==> src/rtl/pwm_update_ctrl_if.sv <==
// Configuration request bus between reg_if (master) and pwm_update_ctrl (slave).
// cfg_ready tells the master whether a cfg_wr pulse this cycle will be accepted.
interface pwm_update_ctrl_if #(
    parameter int unsigned CNT_W  = 16,
    parameter int unsigned STEP_W = 8
);
    logic              cfg_wr;
    logic [CNT_W-1:0]  cfg_period;
    logic [CNT_W-1:0]  cfg_duty;
    logic [STEP_W-1:0] cfg_step;
    logic              cfg_ready;

    modport master (
        output cfg_wr,
        output cfg_period,
        output cfg_duty,
        output cfg_step,
        input  cfg_ready
    );

    modport slave (
        input  cfg_wr,
        input  cfg_period,
        input  cfg_duty,
        input  cfg_step,
        output cfg_ready
    );
endinterface

==> src/rtl/pwm_update_ctrl.sv <==
// Validates period/duty requests, holds them in shadow registers and commits them
// to pwm_core only on period boundaries, optionally ramping duty by a fixed step.
module pwm_update_ctrl #(
    parameter int unsigned CNT_W  = 16,
    parameter int unsigned STEP_W = 8
) (
    input  logic             clk,
    input  logic             rst,
    pwm_update_ctrl_if.slave cfg,
    input  logic             pwm_en,
    input  logic             pwm_eop,
    output logic [CNT_W-1:0] period_out,
    output logic [CNT_W-1:0] duty_out,
    output logic             load,
    output logic             busy,
    output logic             err_duty,
    output logic             err_ovr,
    input  logic             err_clr
);

    typedef enum logic [1:0] {
        IDLE = 2'd0,
        PEND = 2'd1,
        RAMP = 2'd2
    } state_t;

    state_t state, state_nxt;

    logic [CNT_W-1:0]  sh_period;
    logic [CNT_W-1:0]  sh_target;
    logic [STEP_W-1:0] sh_step;

    logic              req_bad;
    logic              req_ok;
    logic              req_ovr;
    logic              commit;

    logic [CNT_W:0]    step_ext;
    logic [CNT_W:0]    up_sum;
    logic [CNT_W:0]    dn_diff;
    logic [CNT_W-1:0]  ramp_duty;
    logic [CNT_W-1:0]  next_duty;

    logic              upd;
    logic [CNT_W-1:0]  duty_nxt;

    assign cfg.cfg_ready = (state == IDLE);
    assign busy          = (state != IDLE);

    assign req_bad = (state == IDLE) && cfg.cfg_wr && (cfg.cfg_duty > cfg.cfg_period);
    assign req_ok  = (state == IDLE) && cfg.cfg_wr && (cfg.cfg_duty <= cfg.cfg_period);
    assign req_ovr = (state != IDLE) && cfg.cfg_wr;
    assign commit  = (pwm_en && pwm_eop) || !pwm_en;

    // One ramp step toward the target in CNT_W+1 bits, then clamped to the new period.
    always_comb begin
        step_ext = (CNT_W+1)'(sh_step);
        up_sum   = {1'b0, duty_out} + step_ext;
        dn_diff  = {1'b0, duty_out} - step_ext;
        if (sh_step == '0) begin
            ramp_duty = sh_target;
        end else if (duty_out < sh_target) begin
            ramp_duty = (up_sum >= {1'b0, sh_target}) ? sh_target : up_sum[CNT_W-1:0];
        end else if (dn_diff[CNT_W] || (dn_diff[CNT_W-1:0] <= sh_target)) begin
            ramp_duty = sh_target;
        end else begin
            ramp_duty = dn_diff[CNT_W-1:0];
        end
        next_duty = (ramp_duty > sh_period) ? sh_period : ramp_duty;
    end

    always_ff @(posedge clk) begin
        if (rst) begin
            state <= IDLE;
        end else begin
            state <= state_nxt;
        end
    end

    always_comb begin
        state_nxt = state;
        unique case (state)
            IDLE: begin
                if (req_ok) begin
                    state_nxt = PEND;
                end
            end
            PEND: begin
                if (commit) begin
                    state_nxt = (next_duty == sh_target) ? IDLE : RAMP;
                end
            end
            RAMP: begin
                if (!pwm_en) begin
                    state_nxt = IDLE;
                end else if (pwm_eop) begin
                    state_nxt = (next_duty == sh_target) ? IDLE : RAMP;
                end
            end
            default: state_nxt = IDLE;
        endcase
    end

    always_comb begin
        upd      = 1'b0;
        duty_nxt = duty_out;
        unique case (state)
            PEND: begin
                if (commit) begin
                    upd      = 1'b1;
                    duty_nxt = next_duty;
                end
            end
            RAMP: begin
                if (!pwm_en) begin
                    upd      = 1'b1;
                    duty_nxt = sh_target;
                end else if (pwm_eop) begin
                    upd      = 1'b1;
                    duty_nxt = next_duty;
                end
            end
            default: begin
                upd      = 1'b0;
                duty_nxt = duty_out;
            end
        endcase
    end

    always_ff @(posedge clk) begin
        if (rst) begin
            sh_period  <= '0;
            sh_target  <= '0;
            sh_step    <= '0;
            period_out <= '0;
            duty_out   <= '0;
            load       <= 1'b0;
        end else begin
            load <= upd;
            if (req_ok) begin
                sh_period <= cfg.cfg_period;
                sh_target <= cfg.cfg_duty;
                sh_step   <= cfg.cfg_step;
            end
            if (upd) begin
                period_out <= sh_period;
                duty_out   <= duty_nxt;
            end
        end
    end

    // A new error in the same cycle as err_clr keeps the sticky bit set.
    always_ff @(posedge clk) begin
        if (rst) begin
            err_duty <= 1'b0;
            err_ovr  <= 1'b0;
        end else begin
            if (req_bad) begin
                err_duty <= 1'b1;
            end else if (err_clr) begin
                err_duty <= 1'b0;
            end
            if (req_ovr) begin
                err_ovr <= 1'b1;
            end else if (err_clr) begin
                err_ovr <= 1'b0;
            end
        end
    end

endmodule

==> src/flat_wrapper.sv <==
// flat-port wrapper written by rule: the top's interface ports become plain ports
module pwm_update_ctrl_flat 
#(
    parameter int unsigned CNT_W  = 16,
    parameter int unsigned STEP_W = 8
)
  (clk, rst, pwm_en, pwm_eop, period_out, duty_out, load, busy, err_duty, err_ovr, err_clr, cfg_cfg_wr, cfg_cfg_period, cfg_cfg_duty, cfg_cfg_step, cfg_cfg_ready);
  pwm_update_ctrl_if #(.CNT_W(CNT_W), .STEP_W(STEP_W)) cfg_i ();
  input  logic clk;
  input  logic rst;
  input  logic pwm_en;
  input  logic pwm_eop;
  output logic [CNT_W-1:0] period_out;
  output logic [CNT_W-1:0] duty_out;
  output logic load;
  output logic busy;
  output logic err_duty;
  output logic err_ovr;
  input  logic err_clr;
  input wire logic [$bits(cfg_i.cfg_wr)-1:0] cfg_cfg_wr;
  input wire logic [$bits(cfg_i.cfg_period)-1:0] cfg_cfg_period;
  input wire logic [$bits(cfg_i.cfg_duty)-1:0] cfg_cfg_duty;
  input wire logic [$bits(cfg_i.cfg_step)-1:0] cfg_cfg_step;
  output wire logic [$bits(cfg_i.cfg_ready)-1:0] cfg_cfg_ready;
  assign cfg_i.cfg_wr = cfg_cfg_wr;
  assign cfg_i.cfg_period = cfg_cfg_period;
  assign cfg_i.cfg_duty = cfg_cfg_duty;
  assign cfg_i.cfg_step = cfg_cfg_step;
  assign cfg_cfg_ready = cfg_i.cfg_ready;
  pwm_update_ctrl #(.CNT_W(CNT_W), .STEP_W(STEP_W)) u_core (.clk(clk), .rst(rst), .cfg(cfg_i), .pwm_en(pwm_en), .pwm_eop(pwm_eop), .period_out(period_out), .duty_out(duty_out), .load(load), .busy(busy), .err_duty(err_duty), .err_ovr(err_ovr), .err_clr(err_clr));
endmodule
==> config.mk <==
export PLATFORM = ihp-sg13g2
export DESIGN_NAME = pwm_update_ctrl_flat
export DESIGN_NICKNAME = d
export VERILOG_FILES = /design/src/rtl/pwm_update_ctrl_if.sv /design/src/rtl/pwm_update_ctrl.sv /design/src/flat_wrapper.sv
export SDC_FILE = /design/constraint.sdc
export NUM_CORES = 1
export LEC_CHECK = 0
export BUFFER_PORTS_ARGS = -buffer_cell sg13g2_buf_2
export CAP_MARGIN = 20
export CORE_ASPECT_RATIO = 1.25
export CORE_MARGIN = 20
export CORE_UTILIZATION = 64
export CTS_BUF_LIST = sg13g2_buf_8
export DETAILED_ROUTE_END_ITERATION = 8
export GPL_TIMING_DRIVEN = 1
export PLACE_DENSITY = 0.85
export SETUP_SLACK_MARGIN = 0.02
export SKIP_LAST_GASP = 1
export SLEW_MARGIN = 25
export SYNTH_ARGS = -nofsm -noshare
export SYNTH_HDL_FRONTEND = slang
export SYNTH_SLANG_ARGS = --single-unit
export TNS_END_PERCENT = 10
==> constraint.sdc <==
create_clock -name clk -period 8.5 [get_ports clk]
set_input_delay 1.275 -clock clk [delete_from_list [all_inputs] [get_ports clk]]
set_output_delay 1.275 -clock clk [all_outputs]
set_load 0.02 [all_outputs]
* Yosys cells after proc, flatten, opt, wreduce, memory -nomap -nowiden
Index checks and enable logic that the tools add are counted.
** Cells by class
- Magnitude comparators :: 6
- Reductions and logical operators :: 16
- $add $sub $neg :: 2
- Muxes and demuxes :: 22
- Equality and inequality tests :: 6
** Operator list (number)
- $mux W16 :: 8
- $gt A16 B16 Y1 :: 2
- $le A16 B16 Y1 :: 2
- $pmux W16 S2 :: 1
- $add A16 B8 Y17 :: 1
- $ge A17 B16 Y1 :: 1
- $sub A16 B8 Y17 :: 1
- $eq A16 B16 Y1 :: 1
- $lt A16 B16 Y1 :: 1
- $mux W2 :: 5
- $logic_not A8 Y1 :: 1
- $reduce_bool A2 Y1 :: 4
- $mux W1 :: 6
- $pmux W2 S3 :: 1
- $logic_and A1 B1 Y1 :: 5
- $ne A2 B1 Y1 const B :: 2
- $reduce_and A4 Y1 :: 1
- $ne A3 B3 Y1 const B :: 1
- $reduce_and A3 Y1 :: 1
- $eq A2 B1 Y1 const B :: 1
- $eq A2 B2 Y1 const B :: 1
- $logic_not A2 Y1 :: 1
- $logic_or A1 B1 Y1 :: 2
- $pmux W1 S2 :: 1
- $logic_not A1 Y1 :: 1
** Storage, ports and cells
- Register bits :: 77
- Output and inout port bits :: 37
- Input port bits :: 46
- Logic and storage cells :: 61

* Longest topological paths before layout
- Word-level depth :: 13
- Mapped depth :: 34
- Depth with buffers taken out :: 24

* Least setup slack after synthesis
Ideal clock, no wire load.
- Path kind :: reg2reg
- Start point :: reg u_core.duty_out[1]
- End point :: reg u_core.state[1]
- Cell stages (with the launch flop) :: 32
- Buffers on the path :: 8
- Library setup time :: 122 ps
- Slack :: 4620 ps
- Period minus slack after synthesis :: 3880 ps
- Data required time :: 8378 ps
- Data arrival time :: 3758 ps
- Path through :: dfrbpq_1 > buf_16 > nor2_2 > a221oi_1 > buf_4 > a221oi_1 > buf_4 > nor3_2 > mux2_1 > or4_1 > or3_1 > a221oi_1 > a221oi_1 > buf_4 > nand2_2 > o21ai_1 > buf_8 > a221oi_1 > buf_2 > xor2_1 > nand4_1 > or4_1 > buf_2 > nor2b_2 > or2_1 > buf_4 > mux2_1 > a21o_1 > and3_1 > nor4_2 > and4_1 > a21oi_2
** On the way
- Word-level cells in the longest chain between the ends :: 13
- Elaborated cells between the ends (all ways) :: 18
- Classes of those cells :: add/sub (2); order compare (4); eq/ne (1); mux (10); reduce/logical (1)
** RTL lines
- start, declared :: RTL line pwm_update_ctrl.sv:13 : output logic [CNT_W-1:0] duty_out,
- start signal, assigned :: RTL line pwm_update_ctrl.sv:147 : duty_out <= duty_nxt;
- $sub A16 B8 Y17 :: RTL line pwm_update_ctrl.sv:59 : dn_diff = {1'b0, duty_out} - step_ext;
- $le A16 B16 Y1 :: RTL line pwm_update_ctrl.sv:64 : end else if (dn_diff[CNT_W] || (dn_diff[CNT_W-1:0] <= sh_target)) begin
- $logic_or A1 B1 Y1 :: RTL line pwm_update_ctrl.sv:64
- $mux W16 :: RTL line pwm_update_ctrl.sv:64
- $mux W16 * :: RTL line pwm_update_ctrl.sv:62 : end else if (duty_out < sh_target) begin
- $mux W16 * :: RTL line pwm_update_ctrl.sv:60 : if (sh_step == '0) begin
- $gt A16 B16 Y1 :: RTL line pwm_update_ctrl.sv:69 : next_duty = (ramp_duty > sh_period) ? sh_period : ramp_duty;
- $mux W16 * :: RTL line pwm_update_ctrl.sv:69
- $eq A16 B16 Y1 * :: RTL line pwm_update_ctrl.sv:90, pwm_update_ctrl.sv:97
- $mux W2 * :: RTL line pwm_update_ctrl.sv:90, pwm_update_ctrl.sv:97
- $mux W2 :: RTL line pwm_update_ctrl.sv:96 : end else if (pwm_eop) begin
- $mux W2 :: RTL line pwm_update_ctrl.sv:94 : if (!pwm_en) begin
- $pmux W2 S3 * :: RTL line pwm_update_ctrl.sv:82 : unique case (state)
- end signal, assigned :: RTL line pwm_update_ctrl.sv:76 : state <= state_nxt;
- end, declared :: RTL line pwm_update_ctrl.sv:27 : state_t state, state_nxt;
Mark *: on every way between the ends. The rest lies on a longest branch, timed or not. The select of a mux whose other input is x is not followed.
A chain may end at the register's enable or synchronous reset.

* Final worst setup path
Ends and elaborated chain as after synthesis.

==> impl_results.md <==
- Vias per inst: 6.63
- Hold Path End: u_core.period_out[15]$_SDFFE_PP0P_
- Area of the multi-input gates: 9660 sq um
- CP Capture Type: register
- Family with the most delay on the worst path: compound AO/OA/AOI/OAI gates
- Number of hold buffers added after CTS: 0
- Setup Skew: 0.0119 ns
- VDD IR max: 3.97 mV
- Most frequent cell after synthesis: nand2_1
- Antenna cell count: 0
- Post-synth top area cell: dfrbpq_1
- Leading cell types by total area after synthesis: dfrbpq_1, nand2_1, o21ai_1
- Hold Path Class: register to register
- First DRT Iteration DRCs: 809
- Top-area cell type share of the netlist area: 0.251
- Most frequent cells after synthesis: nand2_1, nor2_1, o21ai_1
- Post-Synthesis Cells: 1211
- Worst-Margin Slew: 0.563 ns
- Largest net degree at the start of global routing: 17
- Critical path's most frequent cell: a221oi_1
- Initial antenna violation count: 0
- Final WS setup: 3.08 ns
- Layout area overhead: 7.45%
- Pre-antenna DRT Iters: 5
- Num ports: 83
- Ys Warns: 1
- Register area: 3770 sq um
- Num CTS Buffers: 17
- WP buf/inv: 4
- Metal4 wire len: 3400 um
- Rel. slew slack: 0.775
- Fin crit period: 5.42 ns
- Max Root-Sink Buffers: 2
- Post-CTS sizing: 0
- Total Neg Setup Slack: 0 ns
- Final Core Density: 0.709
- CP Data Arrival Time: 5.54 ns
- Setup violators final: 0
- Max-fanout violation count: 1
- Final worst path period share: 0.638
- HP Start: u_core.period_out[15]$_SDFFE_PP0P_
- Share of layout cells above drive strength 1: 0.0885
- Clock H-tree levels: 4
- Synthesized area: 15000 sq um
- Nets@finish: 1401
- Sequential fraction of the synthesis area: 0.251
- Required arrival time at the worst endpoint: 8.63 ns
- Worst reg2reg path startpoint: u_core.duty_out[1]$_SDFFE_PP0P_
- Tap cells: 0
- Gr usage total: 0.124
- WL/cell: 25.5 um
- Starting density of the core: 0.660
- Via Count: 8991
- Metal3 WL: 14500 um
- Worst Hold Depth: 2
- Worst skew pair latency: 0.24 ns
- Failing checks: max-fanout violations
- Hold Fails Final Rpt: 0
- Port bufs: 82
- Dpl hpwl: 28300 um
- DRC: 0
- RR Endpoint: u_core.state[1]$_SDFFE_PP0P_
- Post-DP Area: 15700 sq um
- GP Congestion: 0.569
- Setup bufs post-CTS: 0
- Reg2reg path depth: 27
- Core area: 22800 sq um
- Overflow after GRT: 0
- Site row count: 44
- Primary FF master, synth: dfrbpq_1
- Max-slew violations: 0
- Post-route design area: 16100 sq um
- Drt total wl: 34600 um
- CP Launch Type: register
- Worst R2R Setup Slack: 3.08 ns
- Vias in the first global route: 8403
- RSZ-0062 raised after global routing: no
- # fillers: 1221
- Post-route ant nets: 0
- CP Class: register to register
- Dpl ws: 3.28 ns
- Power Density: 118 nW/um^2
- Clock root buffer: buf_8
- Critical Path Fanout Max: 8
- TritonCTS clock tree: built
- CP max stage cell: a221oi_1
- Lkg Pwr: 473 nW
- #FFs+latches synth: 77
- Yosys cell types: 39
- CTS clk-pin slew, worst paths: 0.03 ns
- DRT Metal2 WL: 16700 um
- Die Width: 177 um
- Critical Path Start: u_core.duty_out[1]$_SDFFE_PP0P_
- Die area: 37400 sq um
- MaxCap Viol Count: 0
- Chip height: 211 um
- Outcome: finished, violations left
- Synthesized area per cell: 12.4 sq um
- Critical path's largest stage delay: 0.47 ns
- First-pass GRT wire length: 53700 um
- Fmax: 0.185 GHz
- Clock sink total: 77
==> logic make-up after synthesis <==
group / share of synthesized area
and+or+nand+nor: 0.317
xor gates and xnor gates: 0.0570
DFF: 0.251
muxes: 0.0544
other: 0.000483
AOI/OAI and AO/OA: 0.215
buffers and inverters: 0.105
==> routing by layer <==
| layer | global-route usage | share of wire | vias to the layer above |
|---|---|---|---|
| Metal1 | - | - | 4447 |
| Metal2 | 0.315 | 0.48 | 4048 |
| Metal3 | 0.181 | 0.42 | 491 |
| Metal4 | 0.0149 | 0.098 | 5 |
| Metal5 | 0 | 0.0010 | - |
==> cell usage in the layout (no fill, tap or decap), types with 3 or more instances in the layout <==
| cell type | count |
|---|---|
| a21o_1 | 27 |
| a21oi_1 | 96 |
| a21oi_2 | 3 |
| a221oi_1 | 46 |
| a22oi_1 | 36 |
| and2_1 | 25 |
| and3_1 | 11 |
| and4_1 | 8 |
| buf_1 | 83 |
| buf_2 | 82 |
| buf_8 | 17 |
| dfrbpq_1 | 77 |
| inv_1 | 72 |
| mux2_1 | 45 |
| nand2_1 | 141 |
| nand2b_1 | 27 |
| nand3_1 | 21 |
| nand3b_1 | 7 |
| nand4_1 | 16 |
| nor2_1 | 112 |
| nor2_2 | 3 |
| nor2b_1 | 53 |
| nor2b_2 | 3 |
| nor3_1 | 42 |
| nor3_2 | 4 |
| nor4_1 | 10 |
| nor4_2 | 3 |
| o21ai_1 | 101 |
| or2_1 | 18 |
| or3_1 | 15 |
| or4_1 | 11 |
| tiehi | 77 |
| xnor2_1 | 46 |
| xor2_1 | 13 |
==> report_power, final <==
part / total [mW] / internal, mW / switching [mW]
sequential: 0.548 / 0.526 / 0.0219
combinational: 1.10 / 0.436 / 0.663
clock: 0.250 / 0.146 / 0.103
==> layout make-up <==
cell class                      instances  share of cell area
Clock buffer                           17              0.0248
Clock inverter                          3             0.00101
Multi-Input combinational cell        947               0.599
Tie cell                               77              0.0346
Sequential cell                        77               0.234
Inverter                               70              0.0237
Timing Repair Buffer                  165              0.0834
==> state kept, by name, summed over array words and instances (netlist names) <==
name               flops
u_core.duty_out       16
u_core.err_duty        1
u_core.err_ovr         1
u_core.load            1
u_core.period_out     16
u_core.sh_period      16
u_core.sh_step         8
u_core.sh_target      16
u_core.state           2
==> worst max-delay path by stage <==
stage,to,cells after the start,slack [ns]
after global placement,u_core.state[1]$_SDFFE_PP0P_,27,3.49
after floorplan,u_core.state[1]$_SDFFE_PP0P_,31,4.62
after CTS,u_core.state[1]$_SDFFE_PP0P_,27,3.26
after global routing,u_core.state[1]$_SDFFE_PP0P_,26,2.71
final,u_core.state[1]$_SDFFE_PP0P_,27,3.08
after detailed placement,u_core.state[1]$_SDFFE_PP0P_,27,3.28
==> worst reg2reg max path, stage by stage (launching register included) <==
cell and delay (ns):
dfrbpq_1 0.22, buf_1 0.19, nor2_2 0.10, a221oi_1 0.46
a221oi_1 0.31, buf_1 0.19, buf_1 0.16, nor3_2 0.17
mux2_1 0.21, or4_1 0.19, or3_1 0.17, a221oi_1 0.10
a221oi_1 0.26, nand2_2 0.08, o21ai_1 0.11, buf_1 0.19
a221oi_1 0.47, a22oi_1 0.22, o21ai_1 0.19, a21oi_1 0.14
nor3_1 0.17, nand3b_1 0.14, and2_1 0.25, a22oi_1 0.18
xnor2_1 0.13, a21oi_1 0.08, and4_1 0.18, a21oi_2 0.05
==> metrics by stage <==
step | power, mW | instances | hold slack [ns]
2_1_floorplan | 1.47 | 1287 | 0.294
3_3_place_gp | 1.60 | 1336 | 0.288
3_5_place_dp | 1.61 | 1336 | 0.291
4_1_cts | 1.87 | 1356 | 0.300
5_1_grt | 2.00 | 1356 | 0.317
6_report | 1.90 | 1356 | 0.298
(Power assumes the default switching activity.)
